==> src/rtl/conv_coef_loader.sv <==
// conv_coef_loader
//
// Streaming coefficient loader for the 1-D causal convolution stage.
// Accepts a framed byte stream (SYNC, N, N coefficients, checksum),
// buffers the kernel in shadow registers, verifies the checksum and then
// commits taps 0..N-1 to the filter write port at one write per cycle.
// A malformed or corrupted frame never produces a write.
//
// Ports
//   clk      : rising-edge clock
//   reset    : asynchronous, active-low reset
//   s_valid  : upstream byte valid
//   s_ready  : loader can accept a byte (registered, state-derived)
//   s_data   : upstream byte
//   h_write  : coefficient write strobe (registered)
//   h_index  : tap index of the write (registered)
//   h_value  : coefficient value, two's complement (registered)
//   busy     : high whenever the FSM is not IDLE
//   done     : one-cycle pulse after a successful commit
//   error    : sticky malformed / bad-checksum flag, cleared by next SYNC

module conv_coef_loader #(
    parameter int         KERNEL_SIZE = 3,
    parameter logic [7:0] SYNC_BYTE   = 8'hA5
) (
    input  logic       clk,
    input  logic       reset,
    input  logic       s_valid,
    output logic       s_ready,
    input  logic [7:0] s_data,
    output logic       h_write,
    output logic [3:0] h_index,
    output logic [7:0] h_value,
    output logic       busy,
    output logic       done,
    output logic       error
);

    typedef enum logic [2:0] {
        ST_IDLE,
        ST_COUNT,
        ST_DATA,
        ST_CHECK,
        ST_COMMIT
    } state_t;

    state_t     r_state, w_state_next;
    logic [4:0] r_n, w_n_next;          // latched tap count N
    logic [4:0] r_cnt, w_cnt_next;      // coefficient byte counter
    logic [4:0] r_cidx, w_cidx_next;    // next commit index to present
    logic [7:0] r_sum, w_sum_next;      // running checksum, mod 256
    logic       r_ready, w_ready_next;
    logic       r_write, w_write_next;
    logic [3:0] r_index, w_index_next;
    logic [7:0] r_value, w_value_next;
    logic       r_done, w_done_next;
    logic       r_error, w_error_next;

    logic                       w_accept;
    logic [KERNEL_SIZE-1:0]     w_shadow_we;
    logic [8*KERNEL_SIZE-1:0]   w_shadow_flat;
    logic [4:0]                 w_rd_idx;
    logic [7:0]                 w_rd_data;

    // s_ready is a register, so acceptance never depends combinationally
    // on s_valid feeding back into s_ready.
    assign w_accept = s_valid && r_ready;

    // Shadow registers: one per tap, written only while collecting data.
    generate
        for (genvar gi = 0; gi < KERNEL_SIZE; gi++) begin : g_tap
            logic [7:0] r_tap;

            assign w_shadow_we[gi] = (r_state == ST_DATA) && w_accept &&
                                     (r_cnt == 5'(gi));

            always_ff @(posedge clk or negedge reset) begin
                if (!reset) begin
                    r_tap <= 8'h00;
                end else if (w_shadow_we[gi]) begin
                    r_tap <= s_data;
                end
            end

            assign w_shadow_flat[gi*8 +: 8] = r_tap;
        end
    endgenerate

    // Tap 0 is read while the checksum is being accepted so the first write
    // is presented on the cycle right after the checksum byte.
    assign w_rd_idx = (r_state == ST_COMMIT) ? r_cidx : 5'd0;

    always_comb begin
        w_rd_data = 8'h00;
        for (int k = 0; k < KERNEL_SIZE; k++) begin
            if (w_rd_idx == 5'(k)) begin
                w_rd_data = w_shadow_flat[k*8 +: 8];
            end
        end
    end

    // Next-state and registered-output logic.
    always_comb begin
        w_state_next = r_state;
        w_n_next     = r_n;
        w_cnt_next   = r_cnt;
        w_cidx_next  = r_cidx;
        w_sum_next   = r_sum;
        w_write_next = 1'b0;
        w_index_next = r_index;
        w_value_next = r_value;
        w_done_next  = 1'b0;
        w_error_next = r_error;

        case (r_state)
            ST_IDLE: begin
                if (w_accept && (s_data == SYNC_BYTE)) begin
                    w_state_next = ST_COUNT;
                    w_error_next = 1'b0;
                end
            end

            ST_COUNT: begin
                if (w_accept) begin
                    if ((s_data != 8'h00) && (s_data <= 8'(KERNEL_SIZE))) begin
                        w_n_next     = s_data[4:0];
                        w_cnt_next   = 5'd0;
                        w_sum_next   = 8'h00;
                        w_state_next = ST_DATA;
                    end else begin
                        w_error_next = 1'b1;
                        w_state_next = ST_IDLE;
                    end
                end
            end

            ST_DATA: begin
                if (w_accept) begin
                    w_sum_next = r_sum + s_data;
                    w_cnt_next = r_cnt + 5'd1;
                    if (r_cnt == (r_n - 5'd1)) begin
                        w_state_next = ST_CHECK;
                    end
                end
            end

            ST_CHECK: begin
                if (w_accept) begin
                    if (s_data == r_sum) begin
                        w_state_next = ST_COMMIT;
                        w_write_next = 1'b1;
                        w_index_next = 4'd0;
                        w_value_next = w_rd_data;
                        w_cidx_next  = 5'd1;
                    end else begin
                        w_error_next = 1'b1;
                        w_state_next = ST_IDLE;
                    end
                end
            end

            ST_COMMIT: begin
                if (r_cidx == r_n) begin
                    // All N taps have been presented; this cycle only signals completion.
                    w_done_next  = 1'b1;
                    w_state_next = ST_IDLE;
                end else begin
                    w_write_next = 1'b1;
                    w_index_next = r_cidx[3:0];
                    w_value_next = w_rd_data;
                    w_cidx_next  = r_cidx + 5'd1;
                end
            end

            default: begin
                w_state_next = ST_IDLE;
            end
        endcase

        w_ready_next = (w_state_next != ST_COMMIT);
    end

    always_ff @(posedge clk or negedge reset) begin
        if (!reset) begin
            r_state <= ST_IDLE;
            r_n     <= 5'd0;
            r_cnt   <= 5'd0;
            r_cidx  <= 5'd0;
            r_sum   <= 8'h00;
            r_ready <= 1'b0;
            r_write <= 1'b0;
            r_index <= 4'd0;
            r_value <= 8'h00;
            r_done  <= 1'b0;
            r_error <= 1'b0;
        end else begin
            r_state <= w_state_next;
            r_n     <= w_n_next;
            r_cnt   <= w_cnt_next;
            r_cidx  <= w_cidx_next;
            r_sum   <= w_sum_next;
            r_ready <= w_ready_next;
            r_write <= w_write_next;
            r_index <= w_index_next;
            r_value <= w_value_next;
            r_done  <= w_done_next;
            r_error <= w_error_next;
        end
    end

    assign s_ready = r_ready;
    assign h_write = r_write;
    assign h_index = r_index;
    assign h_value = r_value;
    assign busy    = (r_state != ST_IDLE);
    assign done    = r_done;
    assign error   = r_error;

endmodule

==> config.mk <==
export PLATFORM = asap7
export DESIGN_NAME = conv_coef_loader
export DESIGN_NICKNAME = d
export VERILOG_FILES = /design/src/rtl/conv_coef_loader.sv
export SDC_FILE = /design/constraint.sdc
export NUM_CORES = 1
export LEC_CHECK = 0
export BUFFER_PORTS_ARGS = -buffer_cell BUFx2_ASAP7_75t_R
export CORE_UTILIZATION = 30
export CORNER = TC
export DETAILED_ROUTE_END_ITERATION = 8
export GPL_TIMING_DRIVEN = 0
export SYNTH_ARGS = -nofsm -noshare
export SYNTH_HDL_FRONTEND = slang
export SYNTH_SLANG_ARGS = --single-unit
export TNS_END_PERCENT = 30
==> constraint.sdc <==
# times in ps, capacitances in fF
create_clock -name clk -period 735 [get_ports clk]
set_input_delay 36.75 -clock clk [delete_from_list [all_inputs] [get_ports clk]]
set_output_delay 36.75 -clock clk [all_outputs]
set_load 10 [all_outputs]
==> reports/metrics.yaml, run 1 <==
clock_network:
  clockRootBuffer: "BUFx4"
  ctsHtreeMaxLevel: 3
  insertion_delay_ps: 63
  cts_tree: "built"
  cts.sinks: 65
  postCtsSetupRepairBufs: 0
  ctsLongestPathBuffers: 2
  clkTransAtPathRegs_ps: 23
  tritoncts.num_buffers: 9
  post_cts_resized: 0
  hold_buffers: 0
grt:
  grt_pass1_vias: 3302
  grt-ovfl-total: 0
  grt_pass1_wl_mm: 1.66
  grt_max_degree: 66
  grt_usage_pct: 5.30
power_and_ir_drop:
  power.switching_mw: 0.0503
  seqPwrFrac_pct: 46.0
  p_int_mw: 0.125
  p_leak_nw: 56.4
  p_per_area_nw_per_um2: 2720
  swShare_pct: 28.7
  pwr-share-clk_pct: 44.6
  ir_drop_uv: 705
  pwr-share-comb_pct: 9.4
final_layout:
  multi_input_area_um2: 26.2
  utilization_pct: 36.3
  n_antenna_cell: 0
  fin_cells: 576
  drive_above_1_share_pct: 34.1
  syn_to_final_growth_pct: 18.0
  seqCellArea_um2: 24.6
  nNetsFinal: 488
  nFillCells: 868
run_status:
  outcome: "finished clean"
die:
  core_um2: 178
  initial_core_util_pct: 30.8
  die_area_um2: 240
  rows: 49
  die_y_um: 15.5
  io_pins: 28
  die_w_um: 15.5
placement:
  dpl.hpwl_um: 749
  pre_cts_slack_ps: 372
  portBuffers: 22
  place.gp.congestion: 0.513
  place_inst: 556
worst_setup_path:
  required_ps: 780
  end_kind: "register"
  path_buf_inv: 3
  cp-start-kind: "register"
  worstRegToRegCells: 9
  arrival_ps: 418
  critical_path_peak_fanout: 10
  regToRegStartpoint: "r_state[2]"
  cpPeakStageDelay_ps: 65
  worstPathCellList: "BUFx3, AND2x2, AND4x1, NAND2x1, OR5x1, BUFx2, BUFx3, NAND2x1, OA21x2"
  r2r_setup_slack_ps: 362
  slowest_stage: "DFFASRHQNx1"
  worstReg2RegEnd: "g_tap[2].r_tap[3]"
  path_class: "reg2reg"
  crit_family: "simple AND/OR/NAND/NOR gates"
routing:
  vias: 3625
  wl_per_cell_um: 1.77
  wl_m3_um: 472
  wl_mm: 1.02
  drcViolationCount: 0
  m4WireLength_um: 64
  drtIter0Drc: 113
  first_pass_iters: 4
  wl_m2_um: 455
  routed_via_density: 6.29
  final_antenna_net_count: 0
logic_synthesis:
  synth_top_flop_cell: "DFFASRHQNx1"
  synth_area_um2: 54.7
  yosysSeqAreaShare_pct: 45.0
  synth_common_cells: "DFFASRHQNx1 (65), INVx1 (45), NAND2x1 (36), OA21x2 (36), AND3x1 (17)"
  synth_most_common_cell: "DFFASRHQNx1"
  synth_top_cell_by_area: "DFFASRHQNx1"
  syn_inst: 372
  syn_avg_cell_area_um2: 0.147
  ys_types: 39
  ys_seq_elements: 65
  synth_top_cell_area_share_pct: 45.0
  async_reset_ff_share_pct: 100
  ys_top_cells_by_area: "DFFASRHQNx1 (45%), OA21x2 (6.7%), NAND2x1 (5.8%)"
  yosys_warnings: 1
sta:
  fin_tns_setup_ps: 0
  fmax_mhz: 2680
  max_slew_margin_pct: 79.2
  rsz0062_at_grt: "no"
  post-route-period-util_pct: 50.7
  post-route-min-period_ps: 373
  finalHoldViolCount: 0
  setup_viol: 0
  timing.clock.skew_ps: 4.00
  tightest_slew_ps: 66.4
  slew_violations: 0
  setup_ws_ps: 362
worst_hold_path:
  worstHoldPathCells: 2
  min_to: "g_tap[2].r_tap[0]"
  hold_path.class: "in2reg"
  min-delay-start: "s_data[0]"
job:
  max-cap-violations: 0
[worst reg2reg max path: stages, from the launching register on]
cell         delay [ps]
DFFASRHQNx1          65
BUFx3                34
AND2x2               29
AND4x1               42
NAND2x1              23
OR5x1                53
BUFx2                35
BUFx3                36
NAND2x1              15
OA21x2               23
[area by class of cell]
type                    count  share of cell area [%]
plain buffers              20                    2.62
multi-input cells         239                    40.5
inverters                  47                    3.36
repair buffers             27                    3.81
clock inverters             3                   0.429
flip-flops and latches     65                    38.1
well taps                  98                    4.42
clock buffers              12                    2.28
tie cells                  65                    4.40
[power groups by stage]
stage | sequential [mW] | clock, mW | combinational, mW
2_1_floorplan | 0.0834 | 0 | 0.0110
3_3_place_gp | 0.0836 | 0 | 0.0150
3_5_place_dp | 0.0836 | 0 | 0.0150
4_1_cts | 0.0810 | 0.0796 | 0.0151
5_1_grt | 0.0808 | 0.0833 | 0.0175
6_report | 0.0808 | 0.0783 | 0.0164
[metal layers]
metal | global-route usage [%] | share of wire (%) | vias to the layer above
M1 | - | - | 1399
M2 | 12.9 | 45 | 2062
M3 | 9.71 | 46 | 138
M4 | 2.05 | 6.3 | 26
M5 | 1.43 | 2.6 | 0
M6 | 0 | 0 | 0
M7 | 0 | 0 | -
[stage by stage]
step	hold slack (ps)	power (mW)	instance area (um^2)
floorplan	15.6	0.0944	57.5
global placement	58.1	0.0986	62.0
detailed placement	58.4	0.0986	62.0
CTS	3.50	0.176	63.7
global route	2.15	0.182	64.6
finish	6.43	0.176	64.6
[registers in the layout, summed over array words and instances (netlist names)]
signal and count:
r_cidx 5, error 1, r_sum 8, g_tap.r_tap 24, h_index 4, h_value 8
r_state 3, r_cnt 5, done 1, r_n 5, s_ready 1
[cells by family after synthesis]
kind of cell / count (synthesis) / share of synthesized area, %
fa+ha+maj: 8 / 2.32
xor+xnor: 19 / 5.60
other cells: 1 / 0.0799
buf+inv: 67 / 7.06
simple gates: 108 / 18.2
compound gates: 104 / 21.7
flops: 65 / 45.0
[worst max path at each step]
stage / start / end / slack, ps / cells past startpoint
2_1_floorplan: s_ready / g_tap[1].r_tap[5] / 379 / 9
3_3_place_gp: r_state[2] / g_tap[2].r_tap[3] / 369 / 9
3_5_place_dp: r_state[2] / g_tap[2].r_tap[3] / 372 / 9
4_1_cts: r_state[2] / g_tap[2].r_tap[3] / 364 / 9
5_1_grt: r_state[2] / g_tap[2].r_tap[3] / 351 / 9
6_report: r_state[2] / g_tap[2].r_tap[3] / 362 / 9
[placed cells by master (no fill, tap or decap), types with 2 or more instances in the layout]
master and n:
AND2x2 4, AND3x1 17, AND4x1 5, AO21x1 12, AO221x1 2, AO22x1 5, AO32x1 5, AOI21x1 14
BUFx16f 2, BUFx2 37, BUFx3 6, BUFx4 9, BUFx6f 2, BUFx8 2, DFFASRHQNx1 65, FAx1 3
INVx1 45, INVx4 2, INVx6 2, MAJx2 5, NAND2x1 36, NOR2x1 8, NOR3x1 2, OA211x2 9
OA21x2 36, OA22x2 8, OAI21x1 8, OR2x2 15, OR3x1 7, OR4x1 7, OR5x1 5, TIEHIx1 65
XNOR2x2 10, XOR2x2 8
Power figures use the tool's default switching activity.
==> run 2: changes to the inputs <==
- clock period: 735 -> 311 ps (I/O delays scaled with it)
==> reports/metrics.yaml, run 2 (same netlist as run 1, synthesis figures left out) <==
worst_setup_path:
  cp-start-kind: "register"
  path_class: "reg2reg"
  arrival_ps: 376  # -43 ps
  end_kind: "register"
  worstRegToRegCells: 10  # +1
  required_ps: 357  # -423 ps
  r2r_setup_slack_ps: -19  # -381 ps
  critical_path_peak_fanout: 3  # -7
routing:
  wl_m2_um: 458  # +0.66%
  final_antenna_net_count: 0  # unchanged
  first_pass_iters: 4  # unchanged
  vias: 3786  # +4.4%
  drcViolationCount: 0  # unchanged
  m4WireLength_um: 77  # +20%
  wl_per_cell_um: 1.75  # -0.80%
  routed_via_density: 6.19  # -1.7%
  wl_mm: 1.07  # +5.4%
  drtIter0Drc: 122  # +8.0%
  wl_m3_um: 516  # +9.3%
die:
  core_um2: 178  # unchanged
  die_w_um: 15.5  # unchanged
  io_pins: 28  # unchanged
  die_area_um2: 240  # unchanged
  die_y_um: 15.5  # unchanged
  rows: 49  # unchanged
  initial_core_util_pct: 30.8  # unchanged
placement:
  place_inst: 556  # unchanged
  place.gp.congestion: 0.511  # -0.47%
  portBuffers: 22  # unchanged
  dpl.hpwl_um: 750  # +0.15%
  pre_cts_slack_ps: -52.0  # -424 ps
final_layout:
  largest_reg_flops: 24  # unchanged
  drive_above_1_share_pct: 40.9  # +6.8 points
  final_cell_mix: "DFFASRHQNx1 (65), TIEHIx1 (65), INVx1 (41)"
  syn_to_final_growth_pct: 25.3
  nNetsFinal: 523  # +7.2%
  regMostFlops: "g_tap.r_tap"
  nFillCells: 859  # -1.0%
  n_antenna_cell: 0  # unchanged
  fin_cells: 612  # +6.3%
sta:
  timing.clock.skew_ps: 3.63  # -0.362 ps
  max_slew_margin_pct: 8.97  # -70 points
  whs_ps: 3.05  # -3.37 ps
  rsz0062_at_grt: "yes"
  slew_violations: 0  # unchanged
  fmax_mhz: 3030  # +13%
  finalHoldViolCount: 0  # unchanged
  tightest_slew_ps: 291  # +225 ps
  setup_viol: 20  # +20
  setup_ws_ps: -18.5  # -381 ps
  post-route-period-util_pct: 106  # +55 points
  post-route-min-period_ps: 330  # -43.3 ps
grt:
  grt_pass1_wl_mm: 1.75  # +5.4%
  grt-ovfl-total: 0  # unchanged
  grt_usage_pct: 5.64  # +0.33 points
  grt_pass1_vias: 3554  # +7.6%
  grt_max_degree: 66  # unchanged
clock_network:
  cts_tree: "built"
  insertion_delay_ps: 63  # about the same
  cts.sinks: 65  # unchanged
  clkTransAtPathRegs_ps: 22  # about the same
  ctsHtreeMaxLevel: 3  # unchanged
  tritoncts.num_buffers: 9  # unchanged
  clockRootBuffer: "BUFx4"
  ctsLongestPathBuffers: 2  # unchanged
job:
  max-cap-violations: 0  # unchanged
run_status:
  failed_checks: "setup timing"
  outcome: "finished with violations"
worst_hold_path:
  worstHoldPathCells: 3  # +1
  hold_path.class: "in2reg"
power_and_ir_drop:
  ir_drop_uv: 1940  # +180%
  p_leak_nw: 66.6  # +18%
  finalPower_mw: 0.401  # +130%
  p_per_area_nw_per_um2: 5850  # +120%
==> run 2: changes by cell type in the layout (fill, tap and decap cells not counted), sizes merged <==
cell | before | now
BUF | 59 | 94
INV | 50 | 51
==> run 2: what timing repair did <==
action | in CTS | in global routing
endpoints found under the setup margin | 47 | 30
hold endpoints to repair | 31 | 0
setup buffers | 26 | 3
pin swaps | 16 | 7
gates resized for setup | 29 | 7
cloned | 1 | 0
hold buffers | 10 | 0
==> run 2: worst paths after layout <==
| path | startpoint | to |
|---|---|---|
| max | r_sum[0] | r_sum[5] |
| min | s_data[4] | g_tap[0].r_tap[4] |
| min in group asynchronous | reset | r_cnt[1] |
| max reg2reg | r_sum[0] | r_sum[5] |
| max in group asynchronous | reset | g_tap[2].r_tap[7] |
| min reg2reg | h_value[1] | h_value[1] |
==> run 2: through the flow <==
step | cell area [um^2] | setup TNS (ps) | utilization [%]
after floorplan | 57.6 | -275 | -
after global placement | 62.0 | -960 | 34.9
after detailed placement | 62.0 | -940 | 34.9
after CTS | 68.0 | -115 | 38.2
after global routing | 68.5 | -352 | 38.5
final | 68.5 | -187 | 38.5
==> run 2: critical path, cell delays in order (launching register included) <==
cell         delay [ps]
DFFASRHQNx1          68
INVx1                21
NAND2x1              16
FAx1                 30
INVx1                16
MAJx2                31
MAJx2                30
FAx1                 23
XNOR2x2              43
OAI21x1              12
OA21x2               23
==> run 2: area by class of cell <==
cell class                      instances  area, um^2  area share [%]
Clock inverter                          4       0.321           0.468
Timing Repair Buffer                   62        5.18            7.55
Tap cell                               98        2.86            4.17
Clock buffer                           12        1.27            1.85
Multi-Input combinational cell        239        26.6            38.8
Sequential cell                        65        24.6            35.9
Buffer                                 20        2.58            3.77
Tie cell                               65        2.84            4.15
Inverter                               47        2.25            3.28
==> run 2: routing by layer <==
| layer | GRT usage [%] | share of wire [%] |
|---|---|---|
| M6 | 0 | 0 |
| M2 | 13.5 | 43 |
| M7 | 0 | 0 |
| M3 | 10.7 | 48 |
| M5 | 1.25 | 1.9 |
| M4 | 2.09 | 7.2 |
==> run 2: where the power goes <==
part / total [mW] / internal [mW] / switching [mW]
logic: 0.0397 / 0.0143 / 0.0254
clock network: 0.170 / 0.0773 / 0.0926
registers: 0.191 / 0.190 / 0.000953
total: 0.401 / 0.282 / 0.119
==> run 3: changes to the inputs <==
- CORE_UTILIZATION: 30 -> 50
- PLACE_DENSITY: not set -> 0.72
==> reports/metrics.yaml, run 3 (same netlist as run 1, synthesis figures left out) <==
placement:
  portBuffers: 22  # unchanged
  dpl.hpwl_um: 705  # -6.0%
  place.gp.congestion: 0.573  # +12%
  pre_cts_slack_ps: -52.9  # -0.891 ps
power_and_ir_drop:
  pwr-share-comb_pct: 11.1  # +1.2 points
  p_per_area_nw_per_um2: 5540  # -5.4%
  seqPwrFrac_pct: 50.1  # +2.4 points
  finalPower_mw: 0.380  # -5.2%
  ir_drop_uv: 2660  # +37%
  power.switching_mw: 0.112  # -5.5%
  p_int_mw: 0.268  # -5.1%
  swShare_pct: 29.6  # -0.094 points
  pwr-share-clk_pct: 38.7  # -3.7 points
  p_leak_nw: 67.6  # +1.5%
worst_setup_path:
  arrival_ps: 379  # +3 ps
  worstSetupStartpoint: "r_sum[0]"
  critical_path_peak_fanout: 3  # unchanged
  regToRegStartpoint: "r_sum[0]"
  worstReg2RegEnd: "r_sum[5]"
  path_class: "reg2reg"
  worstSetupEndpoint: "r_sum[5]"
  end_kind: "register"
  cp-start-kind: "register"
  r2r_setup_slack_ps: -20  # about the same
  required_ps: 359  # +2 ps
  worstRegToRegCells: 10  # unchanged
sta:
  fmax_mhz: 3020  # -0.36%
  tightest_slew_ps: 302  # +11.0 ps
  finalHoldViolCount: 1  # +1
  slew_violations: 0  # unchanged
  setup_ws_ps: -19.7  # -1.19 ps
  rsz0062_at_grt: "yes"
  post-route-min-period_ps: 331  # +1.19 ps
  whs_ps: -2.31  # -5.36 ps
  post-route-period-util_pct: 106  # +0.38 points
  timing.clock.skew_ps: 6.44  # +2.81 ps
  max_slew_margin_pct: 5.54  # -3.4 points
  setup_viol: 32  # +60%
routing:
  drtIter0Drc: 74  # -39%
  wl_per_cell_um: 1.73  # -1.5%
  vias: 3913  # +3.4%
  drcViolationCount: 0  # unchanged
  wl_m2_um: 386  # -16%
  final_antenna_net_count: 0  # unchanged
  first_pass_iters: 4  # unchanged
  m4WireLength_um: 109  # +42%
  routed_via_density: 6.50  # +5.1%
  wl_m3_um: 520  # +0.78%
  wl_mm: 1.04  # -3.1%
die:
  core_um2: 107  # -40%
  initial_core_util_pct: 51.2  # +20 points
  die_y_um: 12.5  # -20%
  die_area_um2: 155  # -35%
  rows: 38  # -22%
  io_pins: 28  # unchanged
  die_w_um: 12.5  # -20%
clock_network:
  ctsHtreeMaxLevel: 3  # unchanged
  clkTransAtPathRegs_ps: 34  # +12 ps
  ctsLongestPathBuffers: 2  # unchanged
  tritoncts.num_buffers: 9  # unchanged
  clockRootBuffer: "BUFx2"
  cts_tree: "built"
  cts.sinks: 65  # unchanged
  insertion_delay_ps: 64  # about the same
final_layout:
  syn_to_final_growth_pct: 25.5
  largest_reg_flops: 24  # unchanged
  multi_input_area_um2: 26.6  # -0.11%
  utilization_pct: 64.2  # +26 points
  nFillCells: 551  # -36%
  drive_above_1_share_pct: 42.4  # +1.5 points
  seqCellArea_um2: 24.6  # unchanged
  regMostFlops: "g_tap.r_tap"
  n_antenna_cell: 0  # unchanged
  final_cell_mix: "DFFASRHQNx1 (65), TIEHIx1 (65), BUFx2 (59)"
  nNetsFinal: 536  # +2.5%
grt:
  grt_usage_pct: 8.78  # +3.1 points
  grt_max_degree: 66  # unchanged
  grt-ovfl-total: 0  # unchanged
  grt_pass1_vias: 3713  # +4.5%
  grt_pass1_wl_mm: 1.73  # -1.1%
run_status:
  outcome: "finished with violations"
  failed_checks: "hold timing, setup timing"
job:
  max-cap-violations: 0  # unchanged
worst_hold_path:
  hold_path.class: "in2async"
[run 3: worst min path at each step]
stage                          from           endpoint  slack (ps)  cells past startpoint
final                         reset         h_index[3]          -2                      1
after CTS                 s_data[6]  g_tap[2].r_tap[6]         0.6                      3
after global placement    s_data[0]             r_n[0]          54                      2
after global routing        s_valid             r_n[2]           3                      4
after detailed placement  s_data[0]             r_n[0]          54                      2
after floorplan               reset               done          -6                      0
[run 3: cell type report]
type | count | share of cell area [%]
tie cells | 65 | 4.14
repair inverters | 1 | 0.127
clock inverters | 2 | 0.212
flip-flops and latches | 65 | 35.9
repair buffers | 74 | 8.94
inverters | 47 | 3.25
well taps | 76 | 3.23
multi-input cells | 239 | 38.7
clock buffers | 13 | 1.72
plain buffers | 20 | 3.80
[run 3: worst max-delay path: stages (launching register included)]
cell         delay, ps
DFFASRHQNx1         73
INVx1               20
NAND2x1             16
FAx1                32
INVx1               14
MAJx2               29
MAJx2               28
FAx1                23
XNOR2x2             43
OAI21x1             12
OA21x2              23
[run 3: per-layer routing]
layer	vias up	track usage, %	part of all wire [%]
M1	1496	-	-
M6	0	0	0.19
M4	23	2.70	10
M2	2167	20.3	37
M5	3	2.11	2.0
M7	-	0	0
M3	224	18.0	50
[run 3: through the flow]
stage / hold WS, ps / cell area (um^2) / std cells / setup TNS [ps]
after floorplan: -5.61 / 57.6 / 436 / -275
after global placement: 54.1 / 61.4 / 534 / -889
after detailed placement: 54.2 / 61.4 / 534 / -922
after CTS: 0.581 / 67.7 / 595 / -151
after global routing: 2.54 / 68.7 / 602 / -549
final: -2.31 / 68.7 / 602 / -305
[run 3: repair_timing]
item / 4_1_cts / 5_1_grt
endpoints found under the hold margin: 30 / 6
setup buffers: 28 / 3
pin swaps: 25 / 12
gates cloned: 1 / 0
gates resized for setup: 30 / 9
hold buffers: 17 / 4
endpoints found under the setup margin: 48 / 36
[run 3: power by group through the flow]
| stage | Combinational, mW | Sequential, mW | Clock (mW) |
|---|---|---|---|
| final | 0.0422 | 0.191 | 0.147 |
| after global routing | 0.0446 | 0.190 | 0.158 |
| after CTS | 0.0407 | 0.191 | 0.149 |
| after detailed placement | 0.0352 | 0.197 | 0 |
| after global placement | 0.0350 | 0.197 | 0 |
| after floorplan | 0.0260 | 0.197 | 0 |
